File: config.mk
export PLATFORM = ihp-sg13g2
export DESIGN_NAME = user_stream_scheduler
export DESIGN_NICKNAME = d
export VERILOG_FILES = /design/src/rtl/stream_sched_pkg.sv /design/src/rtl/stream_ret_slot.sv /design/src/rtl/user_stream_scheduler.sv
export SDC_FILE = /design/constraint.sdc
export NUM_CORES = 1
export LEC_CHECK = 0
export BUFFER_PORTS_ARGS = -buffer_cell sg13g2_buf_2
export CAP_MARGIN = 25
export CORE_MARGIN = 20
export CORE_UTILIZATION = 45
export DETAILED_ROUTE_END_ITERATION = 8
export HOLD_SLACK_MARGIN = 0.08
export PLACE_DENSITY = 0.72
export SLEW_MARGIN = 20
export SYNTH_ARGS = -nofsm -noshare
export SYNTH_HDL_FRONTEND = slang
export SYNTH_SLANG_ARGS = --single-unit
export TNS_END_PERCENT = 50
File: constraint.sdc
create_clock -name i_user_clk -period 2.5 [get_ports i_user_clk]
set_input_delay 0.5 -clock i_user_clk [delete_from_list [all_inputs] [get_ports i_user_clk]]
set_output_delay 0.5 -clock i_user_clk [all_outputs]
set_load 0.03 [all_outputs]
File: src/rtl/stream_sched_pkg.sv
// Shared types for the user-clock stream scheduler: FSM states, channel/tag sizing
// and the round-robin grant picker.
package stream_sched_pkg;

    localparam int NCH = 4;
    localparam int TW  = $clog2(NCH);

    typedef enum logic {
        IDLE  = 1'b0,
        BURST = 1'b1
    } state_t;

    // First requester strictly after 'last', wrapping; nearest distance is scanned
    // last so it overrides farther ones. Caller guarantees req is non-zero.
    function automatic logic [TW-1:0] rr_next(input logic [NCH-1:0] req,
                                              input logic [TW-1:0]  last);
        logic [TW-1:0] sel;
        logic [TW-1:0] idx;
        sel = last;
        for (int i = NCH; i >= 1; i--) begin
            idx = last + TW'(i);
            if (req[idx]) sel = idx;
        end
        return sel;
    endfunction

endpackage

File: src/rtl/stream_ret_slot.sv
// One-entry return register for a single channel; one cycle load-to-valid, a load
// in the same cycle as a drain keeps it full; the upstream stalls while it is full.
module stream_ret_slot #(
    parameter int DW = 64
) (
    input  logic          clk,
    input  logic          rst,
    input  logic          load,
    input  logic [DW-1:0] load_data,
    input  logic          ack,
    output logic          valid,
    output logic [DW-1:0] data
);

    always_ff @(posedge clk) begin
        if (!rst) begin
            valid <= 1'b0;
            data  <= '0;
        end else if (load) begin
            valid <= 1'b1;
            data  <= load_data;
        end else if (ack) begin
            valid <= 1'b0;
        end
    end

endmodule

File: src/rtl/user_stream_scheduler.sv
// Shares one engine among four stream channels: round-robin bursts forward (zero latency,
// one arbitration cycle), tagged results back via per-channel one-entry slots (HOL blocking).
module user_stream_scheduler
    import stream_sched_pkg::*;
#(
    parameter int DW        = 64,
    parameter int BURST_LEN = 16,
    parameter int IDLE_MAX  = 8
) (
    input  logic              i_user_clk,
    input  logic              i_rst,
    input  logic [NCH-1:0]    i_chan_en,
    input  logic [NCH-1:0]    i_str_data_valid,
    output logic [NCH-1:0]    o_str_ack,
    input  logic [NCH*DW-1:0] i_str_data,
    output logic              o_eng_data_valid,
    input  logic              i_eng_ack,
    output logic [DW-1:0]     o_eng_data,
    output logic [TW-1:0]     o_eng_tag,
    input  logic              i_eng_res_valid,
    output logic              o_eng_res_ack,
    input  logic [DW-1:0]     i_eng_res_data,
    input  logic [TW-1:0]     i_eng_res_tag,
    output logic [NCH-1:0]    o_str_data_valid,
    input  logic [NCH-1:0]    i_str_ack,
    output logic [NCH*DW-1:0] o_str_data,
    output logic [NCH-1:0]    o_grant,
    output logic              o_busy
);

    localparam int BW = $clog2(BURST_LEN + 1);
    localparam int IW = $clog2(IDLE_MAX + 1);

    state_t         state;
    logic [TW-1:0]  grant;
    logic [TW-1:0]  last_grant;
    logic [BW-1:0]  beat_cnt;
    logic [IW-1:0]  idle_cnt;
    logic [NCH-1:0] cand;
    logic [TW-1:0]  next_grant;
    logic           fwd_vld;
    logic           fwd_xfer;
    logic           drop;
    logic [NCH-1:0] ret_vld;
    logic [NCH-1:0] ret_load;

    assign cand       = i_str_data_valid & i_chan_en;
    assign next_grant = rr_next(cand, last_grant);
    assign fwd_vld    = (state == BURST) && i_str_data_valid[grant];
    assign fwd_xfer   = fwd_vld && i_eng_ack;

    // A stalled engine (valid high, ack low) neither advances nor counts as idle.
    assign drop = fwd_xfer ? (beat_cnt == BW'(BURST_LEN - 1))
                           : (!i_str_data_valid[grant] && idle_cnt == IW'(IDLE_MAX - 1));

    always_ff @(posedge i_user_clk) begin
        if (!i_rst) begin
            state      <= IDLE;
            grant      <= '0;
            last_grant <= TW'(NCH - 1);
            beat_cnt   <= '0;
            idle_cnt   <= '0;
            o_grant    <= '0;
            o_busy     <= 1'b0;
        end else begin
            case (state)
                IDLE: begin
                    if (|cand) begin
                        state      <= BURST;
                        grant      <= next_grant;
                        last_grant <= next_grant;
                        beat_cnt   <= '0;
                        idle_cnt   <= '0;
                        o_grant    <= NCH'(1) << next_grant;
                        o_busy     <= 1'b1;
                    end
                end
                BURST: begin
                    if (fwd_xfer) begin
                        beat_cnt <= beat_cnt + 1'b1;
                        idle_cnt <= '0;
                    end else if (!i_str_data_valid[grant]) begin
                        idle_cnt <= idle_cnt + 1'b1;
                    end
                    if (drop) begin
                        state   <= IDLE;
                        o_grant <= '0;
                        o_busy  <= 1'b0;
                    end
                end
                default: state <= IDLE;
            endcase
        end
    end

    assign o_eng_data_valid = fwd_vld;
    assign o_eng_data       = i_str_data[grant*DW +: DW];
    assign o_eng_tag        = grant;

    always_comb begin
        o_str_ack = '0;
        if (state == BURST) o_str_ack[grant] = i_eng_ack;
    end

    assign o_eng_res_ack    = !ret_vld[i_eng_res_tag] || i_str_ack[i_eng_res_tag];
    assign o_str_data_valid = ret_vld;

    for (genvar k = 0; k < NCH; k++) begin : g_ret
        assign ret_load[k] = i_eng_res_valid && o_eng_res_ack && (i_eng_res_tag == TW'(k));

        stream_ret_slot #(.DW(DW)) u_slot (
            .clk       (i_user_clk),
            .rst       (i_rst),
            .load      (ret_load[k]),
            .load_data (i_eng_res_data),
            .ack       (i_str_ack[k]),
            .valid     (ret_vld[k]),
            .data      (o_str_data[k*DW +: DW])
        );
    end

endmodule

After elaboration in Yosys (flattened, before gate mapping)
Index checks and enable logic that the tools add are counted.
Word-level totals
  flip-flop bits (word level): 279
  logic and storage cells: 105
Operators by class
  add/sub/neg operators: 5
  order comparisons: 6
  equality and inequality tests: 9
  shifts and indexed selects: 2
  mux-type cells: 43
  bitwise gates (word level): 3
  reductions and logical operators: 22
Operators by type and width (number)
  $shiftx A256 B9 Y64: 1
  $mux W4: 6
  $mux W1: 20
  $pmux W4 S2: 2
  $lt A2 B3 Y1 const B: 5
  $bmux W1 S2: 6
  $mux W5: 2
  $pmux W5 S2: 1
  $logic_and A1 B1 Y1: 9
  $and A4 B4 Y4: 2
  $reduce_and A2 Y1: 4
  $reduce_bool A2 Y1: 4
  $mux W2: 3
  $add A5 B1 Y5 const B: 1
  $eq A5 B4 Y1 const B: 1
  $add A2 B2 Y2 const B: 2
  $add A4 B1 Y4 const B: 1
  $eq A2 B2 Y1 const B: 2
  $eq A4 B3 Y1 const B: 1
  $ne A2 B1 Y1 const B: 2
  $pmux W1 S2: 2
  $reduce_or A4 Y1: 1
  $shl A1 B2 Y4 const A: 1
  $ne A3 B3 Y1 const B: 1
  9 further kinds: 10

Longest topological paths before layout
Gate-level depths: netlist (run 1).
  word-level depth: 9
  depth in mapped cells: 8

By module
From an unflattened synthesis (run 1), not the netlist that was laid out.
Unflattened totals
  cell total of the unflattened synthesis: 1362
  area, all modules: 27620.5 um^2
Modules (own cells, without submodules)
  stream_ret_slot: instances 4, cells each 283, area each 5677.3 um^2
  user_stream_scheduler: instances 1, cells each 230, area each 4911.5 um^2

Worst setup path before layout (run 1)
Ideal clock, no wire load.
  kind: register to output
  start point: reg grant[1], in the netlist o_eng_tag[1]
  end point: out o_eng_data[47]
  arrival time: 1.193 ns
  data required time: 2.000 ns
  slack: 0.807 ns
  cell stages (with the launch flop): 5
  path buffers: 3
  path through: dfrbpq_1 buf_8 buf_2 buf_2 mux4_1
On the way
  longest elaborated chain between the ends: 1
Ends and longest elaborated chain
  from (decl): RTL line user_stream_scheduler.sv:35  | logic [TW-1:0] grant;
  from (signal assigned): RTL line user_stream_scheduler.sv:70  | grant <= next_grant;
  $shiftx A256 B9 Y64: RTL line user_stream_scheduler.sv:97  | assign o_eng_data = i_str_data[grant*DW +: DW];
  to (decl): RTL line user_stream_scheduler.sv:18  | output logic [DW-1:0] o_eng_data,
Every way passes these cells.

Final worst setup path (run 1)
  start point: reg grant[1], in the netlist o_eng_tag[1]
  end point: out o_eng_data[52]
The elaborated chain is that of the path after synthesis.

==> results.cfg, run 1 <==
[die]
dieWidth_um = 275
pin_count = 675
placement_rows = 61
taps = 0
die-area_um2 = 75700
dieHeight_um = 275
initial_core_util = 0.460
placeableCoreArea_um2 = 54100

[cts]
cts-resized-gates = 0
numCtsBuffers = 44
cts_setup_buffers = 0
cts_hold_buf = 0
cts_tree = done
clkTransAtPathRegs_ns = 0.03
cts_root_buffer = buf_8
cts_max_path_buffers = 3
htreeDepth = 3
insertion_delay_ns = 0.31
cts_sinks = 279

[logic_synthesis]
synth_compound_area_frac = 0.0627
synth.top_cell.area_share = 0.549
synth_area_leaders = dfrbpq_1 55%, mux4_1 10%, mux2_1 9.4%, nand2_1 6.0%, a21oi_1 5.1%
yosysUniqueCellTypes = 30
synth_comb_area_leader = multiplexers
synth.area.mux_share = 0.195
yosys-top-cells-count = 279 x dfrbpq_1, 206 x nand2_1, 139 x a21oi_1
yosys.area_share.xor_xnor = 0.000583
yosys_register_bits = 279
yosysSeqAreaShare = 0.549
avgSynthCellArea_um2 = 20.4
synth_ff_type = dfrbpq_1
synth_most_common_cell = dfrbpq_1
netlist_area_um2 = 24900
yosysTopAreaCell = dfrbpq_1
ys_warn_count = 1
postSynthCellCount = 1220
yosys.area_share.simple = 0.153

[pwr]
sw_frac_of_total = 0.196
static-leakage-power_nw = 1420
finalPower_mw = 11.9
p_seq_frac = 0.531
p_int_mw = 9.55
p_comb_frac = 0.139
clkPwrFrac = 0.330
power_per_cell_area_nw_per_um2 = 337
ir_drop_mv = 5.19
netSwitchingPower_mw = 2.33

[routing]
routed_via_density = 5.39
drc = 0
ant_nets = 0
drtIter0Drc = 510
wire_per_inst_um = 35.2
routed_wl_um = 79500
vias = 12200
first_pass_iters = 4

[critical_path]
crit_required_ns = 2.00
cp_cell_sequence = buf_1 > buf_1 > mux4_1 > buf_2
cpPeakStageDelay_ns = 0.32
critical_path_class = reg -> out
startpoint_type = register
arrival_ns = 1.59
crit_top_cell = buf_1
slowest_stage = buf_1
path_buf_inv = 3
end_kind = primary output
cp_max_fo = 6
cp_top_family = buffers and inverters

[finish]
antenna_cells = 0
drive_above_1_share = 0.326
final_core_util = 0.651
areaGrowthSynthToFinish_pct = 41.5
fin_nets = 2591

[timing]
drv_fanout = 0
hold_violations = 0
timing.fmax_ghz = 0.478
rsz0062_at_grt = false
worstMarginPinSlew_ns = 0.452
final_max_slew_viol_count = 0
fin_ws_ns = 0.408
slew_headroom = 0.820
finalSetupTns_ns = 0
setup_viol = 0
fin_skew_ns = 0.0110
finalCritPeriodShare = 0.837
finalCriticalPeriod_ns = 2.09

[grt]
first_global_vias = 13100
grt_max_degree = 9
grt_overflow = 0
grt_pass1_wl_um = 112000
grt_usage = 0.132
antenna_found_initial = 0

[status]
status = finished, final reports clean

[placement]
hpwlAfterDp_um = 68400
post-place-ws_ns = 0.606
place_congestion = 0.686
port_buffers = 674

[job]
drv_cap = 0

[worst_hold_path]
hp-class = reg -> reg
## power groups by stage
| stage | sequential, mW | clock [mW] | combinational, mW |
|---|---|---|---|
| after floorplan | 6.46 | 0 | 0.869 |
| after global placement | 6.36 | 0 | 1.61 |
| after detailed placement | 6.36 | 0 | 1.63 |
| after CTS | 6.31 | 3.94 | 1.63 |
| after global routing | 6.32 | 4.10 | 1.74 |
| final | 6.31 | 3.92 | 1.65 |
## per-stage QoR
stage          cells  hold WS [ns]  area (µm²)
6_report        2257         0.296       35200
5_1_grt         2257         0.307       35200
4_1_cts         2257         0.296       35200
3_5_place_dp    2207         0.289       33200
3_3_place_gp    2207         0.286       33200
2_1_floorplan   1498         0.286       26900
## cells in the final DEF, fill, tap and decap left out, drive strengths merged, types with 9 or more instances in the layout
cell / instances
nand2b: 71
o21ai: 18
nor2: 9
and2: 136
nand3: 9
tiehi: 279
buf: 864
nand2: 206
a21oi: 140
inv: 15
dfrbpq: 279
mux2: 129
mux4: 66
## area by class of cell
class	instances	area (µm²)
Tie cell	279	2020
Inverter	14	76.2
Timing Repair Buffer	815	7180
Clock buffer	49	2030
Sequential cell	279	13700
Fill cell	2675	18900
Clock inverter	1	5.44
Multi-Input combinational cell	820	10200
## kinds of logic after synthesis
family	count (synthesis)
AO/OA/AOI/OAI	168
AND/OR/NAND/NOR	456
other	1
flip-flops	279
multiplexers	195
XOR/XNOR	1
buffers and inverters	120
## worst paths after layout
| path | start | endpoint | slack (ns) | cells after the start |
|---|---|---|---|---|
| worst max-delay path | o_eng_tag[1]$_SDFFE_PN0P_ | o_eng_data[52] | 0.41 | 4 |
| worst min-delay path | g_ret[0].u_slot.data[35]$_SDFFE_PN0P_ | g_ret[0].u_slot.data[35]$_SDFFE_PN0P_ | 0.30 | 2 |
| worst max register to register | o_eng_tag[1]$_SDFFE_PN0P_ | o_grant[2]$_SDFFE_PN0P_ | 0.81 | 8 |
| worst min register to register | g_ret[0].u_slot.data[35]$_SDFFE_PN0P_ | g_ret[0].u_slot.data[35]$_SDFFE_PN0P_ | 0.30 | 2 |
## flip-flops by register name (all words and copies together), names as in the netlist
name,flops
o_grant,4
beat_cnt,5
idle_cnt,4
g_ret.u_slot.data,256
o_eng_tag,2
state,1
last_grant,2
o_busy,1
g_ret.u_slot.valid,4
## per-layer routing
metal   vias up  global-route usage  wire [µm]
Metal1     6279                   -          -
Metal2     5653               0.286      37700
Metal3      219               0.240      39700
Metal4       16             0.00592       1760
Metal5        -             0.00112        316
## worst reg2reg max path, stage by stage (launching register included)
cell and delay [ns]:
dfrbpq_1 0.26, buf_1 0.23, buf_1 0.17, mux4_1 0.25, buf_1 0.14, or3_1 0.18
and3_1 0.15, o21ai_1 0.12, o21ai_1 0.07
Power figures use the tool's default switching activity.
==> inputs of run 2 (changes only) <==
- clock period: 2.5 -> 2.1 ns (I/O delays scaled with it)
==> run 2 against run 1 <==
Compared with the run above:
- die area unchanged
- routed wire length is 0.81% higher
- cell area is 0.24% higher
- largest power group unchanged
- highest routed layer unchanged
==> results.cfg, run 2 (synthesis results as in run 1) <==
[die]
taps = 0
pin_count = 675
dieWidth_um = 275
initial_core_util = 0.460
placeableCoreArea_um2 = 54100
placement_rows = 61
dieHeight_um = 275
die-area_um2 = 75700

[finish]
fin_nets = 2595
largest-register = g_ret.u_slot.data
final_area_um2 = 35300
areaGrowthSynthToFinish_pct = 41.8
nFillCells = 2688
top_regs = g_ret.u_slot.data (256), beat_cnt (5)
mostFrequentLayoutCell = buf_2
antenna_cells = 0
largest_reg_flops = 256
final_cell_mix = 687 x buf_2, 279 x dfrbpq_1, 279 x tiehi
drive_above_1_share = 0.329

[timing]
worstMarginPinSlew_ns = 0.294
rsz0062_at_grt = false
final_max_slew_viol_count = 0
whs_ns = 0.294
finalCritPeriodShare = 0.929
finalSetupTns_ns = 0
finalCriticalPeriod_ns = 1.95
drv_fanout = 0
setup_viol = 0
hold_violations = 0
timing.fmax_ghz = 0.512
fin_skew_ns = 0.00870
slew_headroom = 0.883

[routing]
drtIter0Drc = 564
routed_via_density = 5.45
wire_per_inst_um = 35.4
routed_wl_um = 80100
drc = 0
vias = 12300
ant_nets = 0
first_pass_iters = 4

[grt]
grt_usage = 0.134
antenna_found_initial = 0
grt_max_degree = 9
grt_overflow = 0
grt_pass1_wl_um = 113000
first_global_vias = 13400

[placement]
port_buffers = 674
hpwlAfterDp_um = 68500
place_congestion = 0.689
placed_cell_area_um2 = 33300

[critical_path]
slowest_stage = dfrbpq_1
crit_top_cell = buf_2
cp_max_fo = 8
crit_required_ns = 1.68
cp_top_family = buffers and inverters
cp_cell_sequence = buf_4 > buf_2 > mux4_1 > buf_2
arrival_ns = 1.53
critical_path_class = reg -> out
path_buf_inv = 3
end_kind = primary output
startpoint_type = register
cpPeakStageDelay_ns = 0.32

[pwr]
p_seq_frac = 0.531
p_int_mw = 11.4
netSwitchingPower_mw = 2.78
sw_frac_of_total = 0.196
p_comb_frac = 0.140
ir_drop_mv = 5.22
static-leakage-power_nw = 1410
clkPwrFrac = 0.330
power_per_cell_area_nw_per_um2 = 401

[status]
status = finished, final reports clean

[cts]
cts_sinks = 279
cts_max_path_buffers = 3
cts_tree = done
insertion_delay_ns = 0.30
cts-resized-gates = 0
cts_setup_buffers = 0
htreeDepth = 3
cts_root_buffer = buf_8
clkTransAtPathRegs_ns = 0.03
cts_hold_buf = 0
numCtsBuffers = 44

[job]
drv_cap = 0

[worst_hold_path]
hp-class = reg -> reg
[run 2: worst register-to-register path, stage by stage, from the launching register on]
cell and delay (ns):
dfrbpq_1 0.29, buf_1 0.24, mux4_1 0.15, buf_1 0.16, nand3_1 0.27, or4_1 0.23, a21oi_1 0.08
[run 2: cell type report]
type	instances	area (µm²)	area share
clock buffer	49	2030	0.0574
clock inverter	1	5.44	0.000154
inverter	14	76.2	0.00216
multi-input combinational	820	10200	0.290
sequential	279	13700	0.387
tie	279	2020	0.0574
timing repair buffer	819	7260	0.206
[run 2: power groups by stage]
stage,clock [mW],combinational [mW],sequential (mW)
global placement,0,1.92,7.57
global route,4.88,2.08,7.52
detailed placement,0,1.95,7.57
CTS,4.69,1.96,7.51
finish,4.67,1.98,7.51
floorplan,0,1.03,7.69
[run 2: layer usage]
| metal | track usage | part of all wire | vias to the layer above | wire length [µm] |
|---|---|---|---|---|
| Metal4 | 0.00130 | 0.024 | 8 | 1890 |
| Metal2 | 0.296 | 0.48 | 5762 | 38200 |
| Metal3 | 0.241 | 0.50 | 263 | 39800 |
| Metal5 | 0.000810 | 0.0023 | - | 181 |
| Metal1 | - | - | 6279 | - |
[run 2: worst paths after layout]
path	slack (ns)	start	endpoint	cells after the start
min	0.29	g_ret[0].u_slot.data[49]$_SDFFE_PN0P_	g_ret[0].u_slot.data[49]$_SDFFE_PN0P_	2
min reg2reg	0.29	g_ret[0].u_slot.data[49]$_SDFFE_PN0P_	g_ret[0].u_slot.data[49]$_SDFFE_PN0P_	2
max	0.15	o_eng_tag[1]$_SDFFE_PN0P_	o_eng_data[42]	4
max reg2reg	0.57	o_eng_tag[0]$_SDFFE_PN0P_	beat_cnt[3]$_SDFFE_PN0P_	6
[run 2: per-stage QoR]
step                total power [mW]  std cells  utilization  worst slack (ns)
CTS                             14.2       2261        0.652             0.134
detailed placement              9.52       2211        0.615             0.393
finish                          14.2       2261        0.652             0.149
global route                    14.5       2261        0.652            0.0713
global placement                9.49       2211        0.615             0.479
floorplan                       8.72       1498            -             0.487
==> inputs of run 3 (changes only) <==
- CORE_ASPECT_RATIO: unset -> 0.75
- CORE_UTILIZATION: 45 -> 49
- PLACE_DENSITY: 0.72 -> unset
- PLACE_DENSITY_LB_ADDON: unset -> 0.2
==> run 3 against run 2 <==
Compared with the run above:
- die area shrank 6.8%
- clock skew fell by 0.0038 ns
- routed wire length decreased by 2.9%
- cell area hardly changed
- global-route usage increased by 0.62 points
- clock-buffer cell count unchanged
- total power is 0.32% lower
- sequential cell count did not move
- core utilization up 6.7 points
- largest cell class unchanged
- largest power group unchanged
==> results.cfg, run 3 (synthesis results as in run 1) <==
[routing]
drc = 0
dr_wl_metal4_um = 2180
vias = 12300
wire_per_inst_um = 34.3
first_pass_iters = 4
ant_nets = 0
drtIter0Drc = 641
routed_wl_um = 77800
routed_via_density = 5.43
metal2_length_um = 39100
wl_metal3_um = 35800

[cts]
numCtsBuffers = 44
cts_root_buffer = buf_8
clkTransAtPathRegs_ns = 0.03
cts_max_path_buffers = 3
cts_tree = done
cts_setup_buffers = 0
insertion_delay_ns = 0.30
cts_hold_buf = 0
cts_sinks = 279
htreeDepth = 3

[die]
initial_core_util = 0.507
die-area_um2 = 70600
placeableCoreArea_um2 = 49100
dieHeight_um = 235
dieWidth_um = 300
placement_rows = 50
pin_count = 675
taps = 0

[timing]
finalSetupTns_ns = 0
fin_skew_ns = 0.00486
hold_violations = 0
drv_fanout = 0
slew_headroom = 0.893
setup_viol = 0
timing.fmax_ghz = 0.527
finalCriticalPeriod_ns = 1.90
finalCritPeriodShare = 0.903
rsz0062_at_grt = false
final_max_slew_viol_count = 0
worstMarginPinSlew_ns = 0.269

[pwr]
power_per_cell_area_nw_per_um2 = 400
ir_drop_mv = 10.1
static-leakage-power_nw = 1130

[critical_path]
cp_cell_sequence = buf_2 > buf_2 > mux4_1 > buf_2
critical_path_class = reg -> out
startpoint_type = register
cpPeakStageDelay_ns = 0.29
arrival_ns = 1.48
crit_required_ns = 1.68
cp_max_fo = 8
end_kind = primary output
slowest_stage = mux4_1
crit_top_cell = buf_2

[finish]
largest-register = g_ret.u_slot.data
final_cell_mix = 693 x buf_2, 279 x dfrbpq_1, 279 x tiehi
largest_reg_flops = 256
antenna_cells = 0
drive_above_1_share = 0.329
mostFrequentLayoutCell = buf_2
finalNonFillerCells = 2265
top_regs = g_ret.u_slot.data (256), beat_cnt (5)
fin_nets = 2599
nFillCells = 2137
areaGrowthSynthToFinish_pct = 41.9

[worst_hold_path]
hp-class = reg -> reg

[placement]
place_congestion = 0.736
dpl.cell_count = 2215
hpwlAfterDp_um = 66900
port_buffers = 674

[grt]
antenna_found_initial = 0
grt_usage = 0.140
grt_pass1_wl_um = 110000
grt_max_degree = 9
grt_overflow = 0
first_global_vias = 13300

[job]
drv_cap = 0

[status]
status = finished, final reports clean
run 3: changes by cell type in the layout (fill, tap and decap cells not counted):
cell   delta
buf_4     -4
buf_1     +2
buf_2     +6
run 3: worst paths after layout:
path,from,endpoint,slack (ns),depth (start not counted)
setup reg to reg,o_eng_tag[1]$_SDFFE_PN0P_,o_grant[0]$_SDFFE_PN0P_,0.52,7
hold reg to reg,g_ret[0].u_slot.data[40]$_SDFFE_PN0P_,g_ret[0].u_slot.data[40]$_SDFFE_PN0P_,0.29,2
hold / removal,g_ret[0].u_slot.data[40]$_SDFFE_PN0P_,g_ret[0].u_slot.data[40]$_SDFFE_PN0P_,0.29,2
setup / recovery,o_eng_tag[1]$_SDFFE_PN0P_,o_eng_data[24],0.20,4
run 3: metrics by stage:
step,hold slack (ns),power [mW],worst slack (ns),util,cell area [µm²]
after floorplan,0.286,8.72,0.487,-,26900
after global placement,0.285,9.46,0.511,0.678,33300
after detailed placement,0.291,9.49,0.458,0.678,33300
after CTS,0.287,14.1,0.112,0.720,35300
after global routing,0.279,14.4,0.0805,0.720,35300
final,0.294,14.1,0.204,0.720,35300
run 3: what timing repair did:
item,in CTS,in global routing
setup endpoints to repair,0,2
resized for setup,0,1
endpoints found under the hold margin,0,0
run 3: power by group:
part           internal, mW  switching, mW
Combinational         0.882           1.06
Sequential             7.43         0.0873
Clock                  3.07           1.58
Total                  11.4           2.73
run 3: per-layer routing:
metal,GRT usage,share of wire,up-vias
Metal1,-,-,6279
Metal2,0.322,0.50,5750
Metal3,0.232,0.46,255
Metal4,0.00979,0.028,22
Metal5,0.00448,0.0083,-
run 3: cell type report:
cell class / instances / area, µm² / share of cell area
clock buffers: 49 / 2030 / 0.0574
inverters: 14 / 76.2 / 0.00216
repair buffers: 823 / 7270 / 0.206
tie cells: 279 / 2020 / 0.0573
clock inverters: 1 / 5.44 / 0.000154
multi-input cells: 820 / 10200 / 0.290
flip-flops and latches: 279 / 13700 / 0.387
run 3: critical path: cells and delay by family, from the launching register on:
| kind | cells | cell delay (ns) |
|---|---|---|
| buffers and inverters | 3 | 0.61 |
| DFF | 1 | 0.28 |
| muxes | 1 | 0.29 |
